<file path="src/rtl/data_mem_arbiter.sv">
// ============================================================================
// data_mem_arbiter : shares DataRam port A between CPU LSU and debug master
// Rev 1.0
// ============================================================================
`default_nettype none

module data_mem_arbiter #(
  parameter int PRIO_MODE = 0
) (
  input  logic        clk,
  input  logic        rst_n,
  // CPU load/store unit
  input  logic        c_valid_i,
  output logic        c_ready_o,
  input  logic [31:0] c_addr_i,
  input  logic [3:0]  c_we_i,
  input  logic [31:0] c_wdata_i,
  output logic        c_rvalid_o,
  output logic [31:0] c_rdata_o,
  output logic        c_err_o,
  // debug / loader master
  input  logic        d_valid_i,
  output logic        d_ready_o,
  input  logic [31:0] d_addr_i,
  input  logic [3:0]  d_we_i,
  input  logic [31:0] d_wdata_i,
  output logic        d_rvalid_o,
  output logic [31:0] d_rdata_o,
  output logic        d_err_o,
  // DataRam port A
  output logic [29:0] mem_addr_o,
  output logic [3:0]  mem_we_o,
  output logic [31:0] mem_wd_o,
  input  logic [31:0] mem_rd_i
);

  typedef enum logic [1:0] {
    S_IDLE  = 2'd0,
    S_ISSUE = 2'd1,
    S_RESP  = 2'd2
  } state_e;

  state_e      state_q, state_d;
  logic        owner_q;        // 1 = debug master owns the current access
  logic        last_d_q;       // 1 = debug master was granted last
  logic [29:0] mem_addr_q;
  logic [31:0] mem_wd_q;
  logic [3:0]  we_q;
  logic        err_q;

  logic        grant_c, grant_d;
  logic        hs;
  logic [31:0] sel_addr;
  logic [3:0]  sel_we;
  logic [31:0] sel_wdata;
  logic [1:0]  sel_off;
  logic [7:0]  mask8;
  logic        misaligned;
  logic [3:0]  lane_we;

  // CPU takes a tie when priority is fixed or when debug was served last.
  assign grant_c = c_valid_i & (~d_valid_i | (PRIO_MODE != 0) | last_d_q);
  assign grant_d = d_valid_i & ~grant_c;

  assign sel_addr  = grant_c ? c_addr_i  : d_addr_i;
  assign sel_we    = grant_c ? c_we_i    : d_we_i;
  assign sel_wdata = grant_c ? c_wdata_i : d_wdata_i;
  assign sel_off   = sel_addr[1:0];

  // A mask shifted past lane 3 would straddle words; such stores are refused.
  assign mask8      = {4'b0000, sel_we} << sel_off;
  assign misaligned = (sel_we != 4'b0000) && (mask8[7:4] != 4'b0000);
  assign lane_we    = misaligned ? 4'b0000 :
                      (sel_we == 4'b1111) ? 4'b1111 : mask8[3:0];

  always_comb begin
    state_d   = state_q;
    c_ready_o = 1'b0;
    d_ready_o = 1'b0;
    hs        = 1'b0;
    case (state_q)
      S_IDLE: begin
        c_ready_o = rst_n & grant_c;
        d_ready_o = rst_n & grant_d;
        hs        = rst_n & (grant_c | grant_d);
        if (hs) state_d = S_ISSUE;
      end
      S_ISSUE: state_d = S_RESP;
      S_RESP:  state_d = S_IDLE;
      default: state_d = S_IDLE;
    endcase
  end

  always_ff @(posedge clk) begin
    if (!rst_n) begin
      state_q    <= S_IDLE;
      owner_q    <= 1'b0;
      last_d_q   <= 1'b1;
      mem_addr_q <= 30'd0;
      mem_wd_q   <= 32'd0;
      we_q       <= 4'b0000;
      err_q      <= 1'b0;
    end else begin
      state_q <= state_d;
      if (hs) begin
        owner_q    <= grant_d;
        last_d_q   <= grant_d;
        mem_addr_q <= sel_addr[31:2];
        mem_wd_q   <= sel_wdata << {sel_off, 3'b000};
        we_q       <= lane_we;
        err_q      <= misaligned;
      end
    end
  end

  assign mem_addr_o = mem_addr_q;
  assign mem_wd_o   = mem_wd_q;
  assign mem_we_o   = (state_q == S_ISSUE) ? we_q : 4'b0000;

  assign c_rvalid_o = (state_q == S_RESP) & ~owner_q;
  assign d_rvalid_o = (state_q == S_RESP) &  owner_q;
  assign c_rdata_o  = c_rvalid_o ? mem_rd_i : 32'd0;
  assign d_rdata_o  = d_rvalid_o ? mem_rd_i : 32'd0;
  assign c_err_o    = c_rvalid_o & err_q;
  assign d_err_o    = d_rvalid_o & err_q;

endmodule

`default_nettype wire

</file>
<file path="config.mk">
export PLATFORM = ihp-sg13g2
export DESIGN_NAME = data_mem_arbiter
export DESIGN_NICKNAME = d
export VERILOG_FILES = /design/src/rtl/data_mem_arbiter.sv
export SDC_FILE = /design/constraint.sdc
export NUM_CORES = 1
export LEC_CHECK = 0
export ABC_AREA = 1
export ABC_CLOCK_PERIOD_IN_PS = 2200
export BUFFER_PORTS_ARGS = -buffer_cell sg13g2_buf_2
export CAP_MARGIN = 40
export CORE_UTILIZATION = 40
export CTS_CLUSTER_DIAMETER = 50
export CTS_CLUSTER_SIZE = 8
export DETAILED_ROUTE_END_ITERATION = 8
export PLACE_DENSITY = 0.85
export SLEW_MARGIN = 10
export SYNTH_ARGS = -nofsm -noshare
export SYNTH_HDL_FRONTEND = slang
export SYNTH_SLANG_ARGS = --single-unit
</file>
<file path="constraint.sdc">
create_clock -name clk -period 2.2 [get_ports clk]
set_input_delay 0.44 -clock clk [delete_from_list [all_inputs] [get_ports clk]]
set_output_delay 0.44 -clock clk [all_outputs]
set_load 0.05 [all_outputs]
</file>
# Yosys cells after proc, flatten, opt, wreduce, memory -nomap -nowiden
# Index checks and enable logic that the tools add are counted.
# totals
in_bits	172
register_bits	71
# classes
n_eq_ne	4
bitwise	14
shifts	2
muxes	13
n_reduce_logical	4
# ops
operator	n
2-to-1 mux 32 bit	4
<< shifter 32 x 5 -> 32 bit	1
2-to-1 mux 4 bit	4
bitwise AND 1 bit	9
nonzero test 4 bit	2
<< shifter 4 x 2 -> 8 bit	1
== test 4 bit, second input constant	1
one-hot mux 2 bit (2 select lines)	1
2-to-1 mux 1 bit	3
inverter 1 bit	3
== test 2 x 1 -> 1 bit, second input constant	1
== test 2 bit, second input constant	1
zero test 2 bit	1
2-to-1 mux 2 bit	1
inequality test 2 bit, second input constant	1
OR 1 bit	2
logical AND 1 bit	1

# Longest topological paths before layout
# Gate-level depths: netlist of the first run.
# depth
depth_word	9
depth_mapped	12
depth_no_buf	11

# Least setup slack after synthesis of the first run
# No wires, ideal clock.
# synth_timing
path_kind	register to output
start	register state_q[0]
end	output c_rdata_o[10]
arrival_ps	1295
n_path_buf	1
path_stages_with_launch	6
slack_ps	465
cell_sequence	dfrbpq_1 -> nand2b_1 -> nor2_1 -> inv_1 -> buf_1 -> nor2_1
# synth_via
elab_chain_len	3
# synth_lines
item	line_no	text
from (decl)	43	state_e state_q, state_d;
from (signal assigned)	104	state_q <= state_d;
== test 2 bit	120	assign c_rvalid_o = (state_q == S_RESP) & ~owner_q;
bitwise AND 1 bit	120	
named net c_rvalid_o	18	output logic c_rvalid_o,
2-to-1 mux 32 bit	122	assign c_rdata_o = c_rvalid_o ? mem_rd_i : 32'd0;
to (decl)	19	output logic [31:0] c_rdata_o,
# The timed path passes the listed nets, and every way through them passes these cells.

# Worst setup path in the final report of the first run
# layout_timing
start	register state_q[0]
end	output c_rdata_o[21]
# layout_via
elab_chain_len	3
# layout_lines
item	line_no
== test 2 bit	120
bitwise AND 1 bit	120
2-to-1 mux 32 bit	122
# Every way passes these cells.

==> results.json, run 1 <==
{
  "fp-row-count": 37,
  "maxCapViolCount": 0,
  "tritoncts": "built",
  "postRouteAntennaNets": 0,
  "rsz0062_at_grt": "no",
  "nWellTaps": 0,
  "die-area_um2": 32300,
  "cts_num_sinks": 71,
  "synth_most_common_cell": "nor2_1",
  "fin_crit_sh_pct": 83.2,
  "synth_comb_area_leader": "simple AND/OR/NAND/NOR gates",
  "dr.first_iter.drc_count": 310,
  "pin_count": 308,
  "peakVddDrop_mv": 9.12,
  "crit_path_max_fanout": 8,
  "die_w_um": 180,
  "powerDensity_nw_per_um2": 352,
  "synth_seq_cells": 71,
  "fin_ws_ns": 0.369,
  "overflow": 0,
  "synthXorXnorAreaFrac_pct": 0,
  "gr-usage-metal2_pct": 24.9,
  "rr_worst_depth": 14,
  "worstSkewPairLatency_ns": 0.29,
  "crit_path_cell_trace": "nand2b_1 -> nor2_1 -> inv_1 -> buf_1 -> buf_1 -> nor2_1 -> buf_2",
  "core_um2": 20100,
  "yosys_warnings": 1,
  "path_class": "reg2out",
  "finalMaxSlewViolations": 0,
  "synth_commonest_cells": "117 x nor2_1, 92 x a21oi_1, 85 x o21ai_1",
  "nets": 1248,
  "die-height_um": 180,
  "busiest_layer": "Metal2",
  "cts_resized": 0,
  "finalSetupTns_ns": 0,
  "metal3_usage_pct": 17.5,
  "slew_headroom_pct": 90.6,
  "cts_buffer_depth": 2,
  "routed_wirelength_um": 25900,
  "path_buf_inv": 4,
  "hold_class": "reg2reg",
  "run_status": "finished with violations",
  "cp-end-kind": "output pin",
  "path_clk_slew_ns": 0.03,
  "netlist_area_um2": 8360,
  "grt_usage_pct": 10.4,
  "syn_inst": 656,
  "synth.top_cell.area_share_pct": 41.6,
  "crit_slowest_cell": "dfrbpq_1",
  "yosys.area_share.simple_pct": 26.6,
  "fillerInstances": 1144,
  "p_leak_nw": 554,
  "cp_top_family": "buffers and inverters",
  "ys_seq_area_share_pct": 41.6,
  "cpPeakStageDelay_ns": 0.19,
  "cp-start-kind": "register",
  "synth_compound_area_share_pct": 21.8,
  "hold-path-endpoint": "we_q[1]",
  "antenna_found_initial": 0,
  "use_metal4_pct": 0.0982,
  "dp_slack_ns": 0.264,
  "min-delay-start": "we_q[1]",
  "drv_fanout": 1,
  "clock-root-buffer": "buf_8",
  "syn_avg_cell_area_um2": 12.8,
  "grt_pass1_vias": 5551,
  "synth.distinct_cells": 23,
  "regToRegSetupSlack_ns": 0.55,
  "yosysTopAreaCell": "dfrbpq_1",
  "r2r_end": "mem_wd_o[24]",
  "via_count": 5487,
  "cp.arrival_ns": 1.39,
  "whs_ns": 0.305,
  "htreeDepth": 4,
  "syn2layout_area_growth_pct": 49.4,
  "dp_hpwl_um": 22400,
  "tightest_slew_ns": 0.236,
  "yosys-top-cells-area": "dfrbpq_1 42%, nor2_1 10%, a21oi_1 10%",
  "cts_buffers": 17,
  "cp.depth": 7,
  "cp.required_ns": 1.76,
  "stdcell_area_um2": 12500,
  "reg2reg_from": "last_d_q",
  "diodes": 0,
  "wire_per_inst_um": 24.0,
  "ys.flop_type": "dfrbpq_1",
  "final_hold_viol_count": 0,
  "violations": "max-fanout violations",
  "drive_above_1_share_pct": 31.0,
  "cts_setup_buffers": 0,
  "start_util_pct": 41.5,
  "worstSetupStartpoint": "state_q[0]",
  "drc": 0,
  "ctsHoldBuffers": 0,
  "finalSetupViolCount": 0,
  "finClkSkew_ns": 0.00659,
  "grt_pass1_wl_um": 38100,
  "place_area_um2": 11700,
  "worstHoldPathCells": 2,
  "grt_max_degree": 17,
  "drt-pass1-iter-count": 4,
  "synthMuxAreaShare_pct": 0,
  "vias_per_cell": 5.07,
  "period_needed_ns": 1.83,
  "fmax_mhz": 546,
  "portBuffers": 307,
  "place_congestion": 0.599
}
[logic make-up after synthesis]
logic type             after synthesis
AOI/OAI and AO/OA                  195
buffers and inverters              108
DFF                                 71
other                                1
and+or+nand+nor                    281
[cell type report]
| cell class | count | area, um^2 | share of cell area (%) |
|---|---|---|---|
| tie | 71 | 515 | 4.12 |
| clock inverter | 9 | 49.0 | 0.392 |
| timing repair buffer | 382 | 3330 | 26.7 |
| multi-input combinational | 476 | 4050 | 32.4 |
| clock buffer | 17 | 749 | 6.00 |
| sequential | 71 | 3480 | 27.8 |
| inverter | 57 | 319 | 2.56 |
[worst min-delay path: stages (launching register included)]
cell,delay [ns]
dfrbpq_1,0.17
nand2_1,0.04
a21oi_1,0.05
[how the worst max path moves through the flow]
stage / end / slack, ns
finish: c_rdata_o[21] / 0.37
CTS: c_rdata_o[21] / 0.36
global route: c_rdata_o[21] / 0.23
global placement: mem_wd_o[24] / 0.35
detailed placement: mem_wd_o[24] / 0.26
floorplan: c_rdata_o[10] / 0.46
[flip-flops by register name, indices dropped and copies added, names as in the netlist]
| signal | cells |
|---|---|
| owner_q | 1 |
| mem_wd_o | 32 |
| mem_addr_o | 30 |
| last_d_q | 1 |
| err_q | 1 |
| we_q | 4 |
| state_q | 2 |
[through the flow]
stage               cells  util, %  total power [mW]
floorplan             726        -              2.55
global placement     1057     58.1              2.84
detailed placement   1057     58.1              2.86
CTS                  1083     62.1              4.42
global route         1083     62.1              4.57
finish               1083     62.1              4.40
[where the power goes]
group / total (mW) / internal (mW) / switching, mW
Combinational: 0.896 / 0.299 / 0.598
Clock: 1.55 / 1.10 / 0.448
Sequential: 1.95 / 1.91 / 0.0440
Total: 4.40 / 3.31 / 1.09
[cells in the final DEF, fill, tap and decap left out, drive strengths merged, types with 11 or more instances in the layout]
cell	n
nor2	119
tiehi	71
nand3	26
nand2b	27
inv	66
a22oi	11
buf	399
nor2b	36
o21ai	85
dfrbpq	71
a21oi	93
nand2	72
[metal layers]
metal   part of all wire (%)  wire length, um
Metal2                    49            12700
Metal5                  0.11               28
Metal4                   2.4              614
Metal3                    48            12600
(Power assumes the default switching activity.)
==> inputs of run 2 (changes only) <==
ABC_CLOCK_PERIOD_IN_PS = 1800   (was 2200)
clock period = 1.8 ns   (was 2.2 ns; I/O delays follow)
==> results.json, run 2 (same netlist as run 1, synthesis figures left out) <==
{
  "period_needed_ns": 1.65,
  "grt_pass1_vias": 5543,
  "htreeDepth": 4,
  "cp.required_ns": 1.44,
  "cts_num_sinks": 71,
  "dpl.cell_count": 1063,
  "finClkSkew_ns": 0.00471,
  "diodes": 0,
  "ctsHoldBuffers": 0,
  "use_metal4_pct": 0.0842,
  "fillerInstances": 1111,
  "multi_input_area_um2": 4050,
  "path_common_cell": "nor2_1",
  "crit_path_cell_trace": "nand2b_1 -> nor2_1 -> inv_1 -> buf_4 -> buf_1 -> nor2_1 -> buf_2",
  "finalSetupTns_ns": 0,
  "grt_pass1_wl_um": 38100,
  "via_count": 5501,
  "cp.depth": 7,
  "die-area_um2": 32300,
  "rsz0062_at_grt": "no",
  "cts_buffer_depth": 2,
  "place_congestion": 0.619,
  "gr-usage-metal2_pct": 25.7,
  "p_leak_nw": 552,
  "nets": 1254,
  "fp-row-count": 37,
  "clock-root-buffer": "buf_8",
  "path_class": "reg2out",
  "path_clk_slew_ns": 0.03,
  "rr_worst_depth": 11,
  "crit_path_max_fanout": 8,
  "largest_reg_flops": 32,
  "drc": 0,
  "powerDensity_nw_per_um2": 430,
  "fin_crit_sh_pct": 91.6,
  "finalSetupViolCount": 0,
  "whs_ns": 0.277,
  "layout.cells.non_filler": 1089,
  "fin_total_pwr_mw": 5.40,
  "grt_usage_pct": 10.6,
  "violations": "max-fanout violations",
  "dr.first_iter.drc_count": 313,
  "busiest_layer": "Metal2",
  "maxCapViolCount": 0,
  "antenna_found_initial": 0,
  "cts_resized": 0,
  "routed_wirelength_um": 26300,
  "syn2layout_area_growth_pct": 50.4,
  "portBuffers": 307,
  "tritoncts": "built",
  "nWellTaps": 0,
  "core_um2": 20100,
  "cts_buffers": 17,
  "fmax_mhz": 607,
  "cp-start-kind": "register",
  "final_util_pct": 62.5,
  "drive_above_1_share_pct": 31.5,
  "cp.arrival_ns": 1.29,
  "path_buf_inv": 4,
  "finalMaxSlewViolations": 0,
  "wire_per_inst_um": 24.2,
  "pin_count": 308,
  "tightest_slew_ns": 0.232,
  "final_common_cell": "buf_2",
  "overflow": 0,
  "crit_slowest_cell": "dfrbpq_1",
  "metal3_usage_pct": 17.3,
  "dp_hpwl_um": 22800,
  "drt-pass1-iter-count": 5,
  "final_hold_viol_count": 0,
  "start_util_pct": 41.5,
  "hold_class": "in2reg",
  "vias_per_cell": 5.05,
  "grt_max_degree": 17,
  "cp-end-kind": "output pin",
  "die_w_um": 180,
  "peakVddDrop_mv": 5.21,
  "cts_setup_buffers": 0,
  "layout_common_cells": "314 x buf_2, 117 x nor2_1, 92 x a21oi_1",
  "cp_top_family": "buffers and inverters",
  "slew_headroom_pct": 90.7,
  "die-height_um": 180,
  "run_status": "finished with violations",
  "cpPeakStageDelay_ns": 0.18,
  "register_area_um2": 3480,
  "drv_fanout": 1,
  "postRouteAntennaNets": 0,
  "worstSkewPairLatency_ns": 0.29,
  "worstHoldPathCells": 3
}
-- run 2: cell count changes in the layout (fill, tap and decap cells not counted) --
| cell | previous run | this run |
|---|---|---|
| buf_4 | 0 | 2 |
| buf_2 | 310 | 314 |
| buf_8 | 1 | 2 |
| buf_1 | 72 | 71 |
-- run 2: power by group --
group | total [mW] | switching, mW | internal [mW]
logic | 1.11 | 0.736 | 0.377
clock network | 1.90 | 0.558 | 1.34
registers | 2.39 | 0.0546 | 2.33
-- run 2: layer usage --
| layer | wire length (um) | part of all wire [%] |
|---|---|---|
| Metal2 | 13100 | 50 |
| Metal3 | 12700 | 48 |
| Metal4 | 555 | 2.1 |
| Metal5 | 0 | 0 |
-- run 2: metrics by stage --
step	setup slack, ns	cell area (um^2)
6_report	0.151	12600
4_1_cts	0.131	12600
3_3_place_gp	0.207	11800
5_1_grt	0.0224	12600
3_5_place_dp	0.164	11800
2_1_floorplan	0.145	8870
-- run 2: path summary, 6_finish.rpt --
kind         slack (ns)        endpoint         start
max                0.15   c_rdata_o[25]    state_q[0]
min                0.28   mem_addr_o[7]   d_addr_i[9]
max reg2reg        0.37  mem_addr_o[25]      last_d_q
min reg2reg        0.31    mem_wd_o[15]  mem_wd_o[15]
-- run 2: layout make-up --
type / instances / area share (%)
tie: 71 / 4.10
timing repair buffer: 388 / 27.2
clock inverter: 9 / 0.389
sequential: 71 / 27.7
inverter: 57 / 2.54
clock buffer: 17 / 5.96
multi-input combinational: 476 / 32.2
-- run 2: worst min-delay path: cells and delay by family --
family | cells | cell delay, ns
AO/OA/AOI/OAI | 2 | 0.12
buffers and inverters | 1 | 0.06
==> inputs of run 3 (changes only) <==
BUFFER_PORTS_ARGS = default   (was -buffer_cell sg13g2_buf_2)
DONT_BUFFER_PORTS = 1   (was default)
PLACE_DENSITY = 0.67   (was 0.85)
==> results.json, run 3 (same netlist as run 1, synthesis figures left out) <==
{
  "run_status": "finished with violations",
  "violations": "max-fanout violations",
  "routed_wirelength_um": 25700,
  "cp-end-kind": "output pin",
  "cp.required_ns": 1.44,
  "finalMaxSlewViolations": 0,
  "grt_pass1_wl_um": 36400,
  "dp_slack_ns": 0.146,
  "core_um2": 20100,
  "grt_usage_pct": 10.4,
  "crit_path_cell_trace": "nand2b_1 -> nor2_1 -> inv_2 -> buf_1 -> buf_1 -> nor2_1 -> buf_4",
  "overflow": 0,
  "p_leak_nw": 654,
  "path_class": "reg2out",
  "whs_ns": 0.170,
  "fillerInstances": 1178,
  "register_area_um2": 3480,
  "cts_setup_buffers": 0,
  "rsz0062_at_grt": "no",
  "path_clk_slew_ns": 0.03,
  "cp.arrival_ns": 1.30,
  "cts_buffers": 17,
  "antenna_found_initial": 0,
  "fmax_mhz": 603,
  "powerDensity_nw_per_um2": 485,
  "wire_per_inst_um": 30.6,
  "place_congestion": 0.624,
  "syn2layout_area_growth_pct": 27.8,
  "final_hold_viol_count": 0,
  "slew_headroom_pct": 78.4,
  "clock-root-buffer": "buf_8",
  "die_w_um": 180,
  "cts_num_sinks": 71,
  "drc": 0,
  "fin_crit_sh_pct": 92.1,
  "portBuffers": 0,
  "pin_count": 308,
  "largest_reg_flops": 32,
  "drv_fanout": 1,
  "maxCapViolCount": 0,
  "via_count": 4796,
  "peakVddDrop_mv": 9.29,
  "fin_ws_ns": 0.142,
  "tightest_slew_ns": 0.541,
  "drt-pass1-iter-count": 5,
  "start_util_pct": 41.5,
  "cp-start-kind": "register",
  "die-height_um": 180,
  "grt_max_degree": 41,
  "hold_class": "in2reg",
  "period_needed_ns": 1.66,
  "nets": 1006,
  "fp-row-count": 37,
  "worstSkewPairLatency_ns": 0.29,
  "multi_input_area_um2": 4050,
  "finClkSkew_ns": 0.00264,
  "postRouteAntennaNets": 0,
  "vias_per_cell": 5.70,
  "cts_buffer_depth": 2,
  "final_common_cell": "nor2_1",
  "die-area_um2": 32300,
  "layout_common_cells": "117 x nor2_1, 92 x a21oi_1, 85 x o21ai_1",
  "grt_pass1_vias": 4704,
  "crit_slowest_cell": "dfrbpq_1",
  "dp_hpwl_um": 22100,
  "dr.first_iter.drc_count": 377,
  "tritoncts": "built",
  "drive_above_1_share_pct": 12.4,
  "nWellTaps": 0,
  "htreeDepth": 4,
  "crit_path_max_fanout": 8,
  "finalSetupViolCount": 0,
  "cpPeakStageDelay_ns": 0.19,
  "finalSetupTns_ns": 0,
  "diodes": 0
}
==> run 3: cell count changes in the layout (fill, tap and decap cells not counted), sizes merged <==
cell  before  now
buf      405  157
==> run 3: area by class of cell <==
type | instances | share of cell area, %
clock buffers | 17 | 7.01
tie cells | 71 | 4.82
repair buffers | 140 | 14.3
flip-flops and latches | 71 | 32.5
clock inverters | 9 | 0.458
multi-input cells | 476 | 37.9
inverters | 57 | 3.02
==> run 3: worst paths after layout <==
path	from	endpoint	slack, ns	cells after the start
hold / removal	rst_n	mem_addr_o[4]	0.17	2
setup reg to reg	last_d_q	mem_wd_o[30]	0.26	13
hold reg to reg	we_q[1]	we_q[1]	0.30	2
setup / recovery	state_q[0]	c_rdata_o[19]	0.14	7
==> run 3: critical path: cells and delay by family (launching register included) <==
family,cells,cell delay [ns]
buffers and inverters,4,0.50
DFF,1,0.19
and+or+nand+nor,3,0.32
==> run 3: metrics by stage <==
stage          utilization [%]  total power, mW  area, um^2  std cells
6_report                  53.1             5.18       10700        841
5_1_grt                   53.1             5.38       10700        841
4_1_cts                   53.1             5.22       10700        841
2_1_floorplan                -             3.11        8870        726
3_3_place_gp              49.1             3.28        9890        815
3_5_place_dp              49.1             3.30        9890        815
==> run 3: what timing repair did <==
| action | in CTS | in global routing |
|---|---|---|
| setup endpoints to repair | 0 | 8 |
| resized for setup | 0 | 3 |
| hold buffers | 0 | 0 |
==> run 3: per-layer routing <==
layer	vias up	share of wire [%]	global-route usage (%)	wire, um
Metal5	-	0.14	0	36
Metal4	7	2.8	0.0842	730
Metal3	136	48	17.0	12400
Metal2	2168	49	25.2	12600
Metal1	2485	-	-	-
==> run 3: power by group <==
group          internal [mW]  switching (mW)
logic                  0.217           0.429
registers               2.34           0.306
clock network           1.34           0.551
total                   3.90            1.29
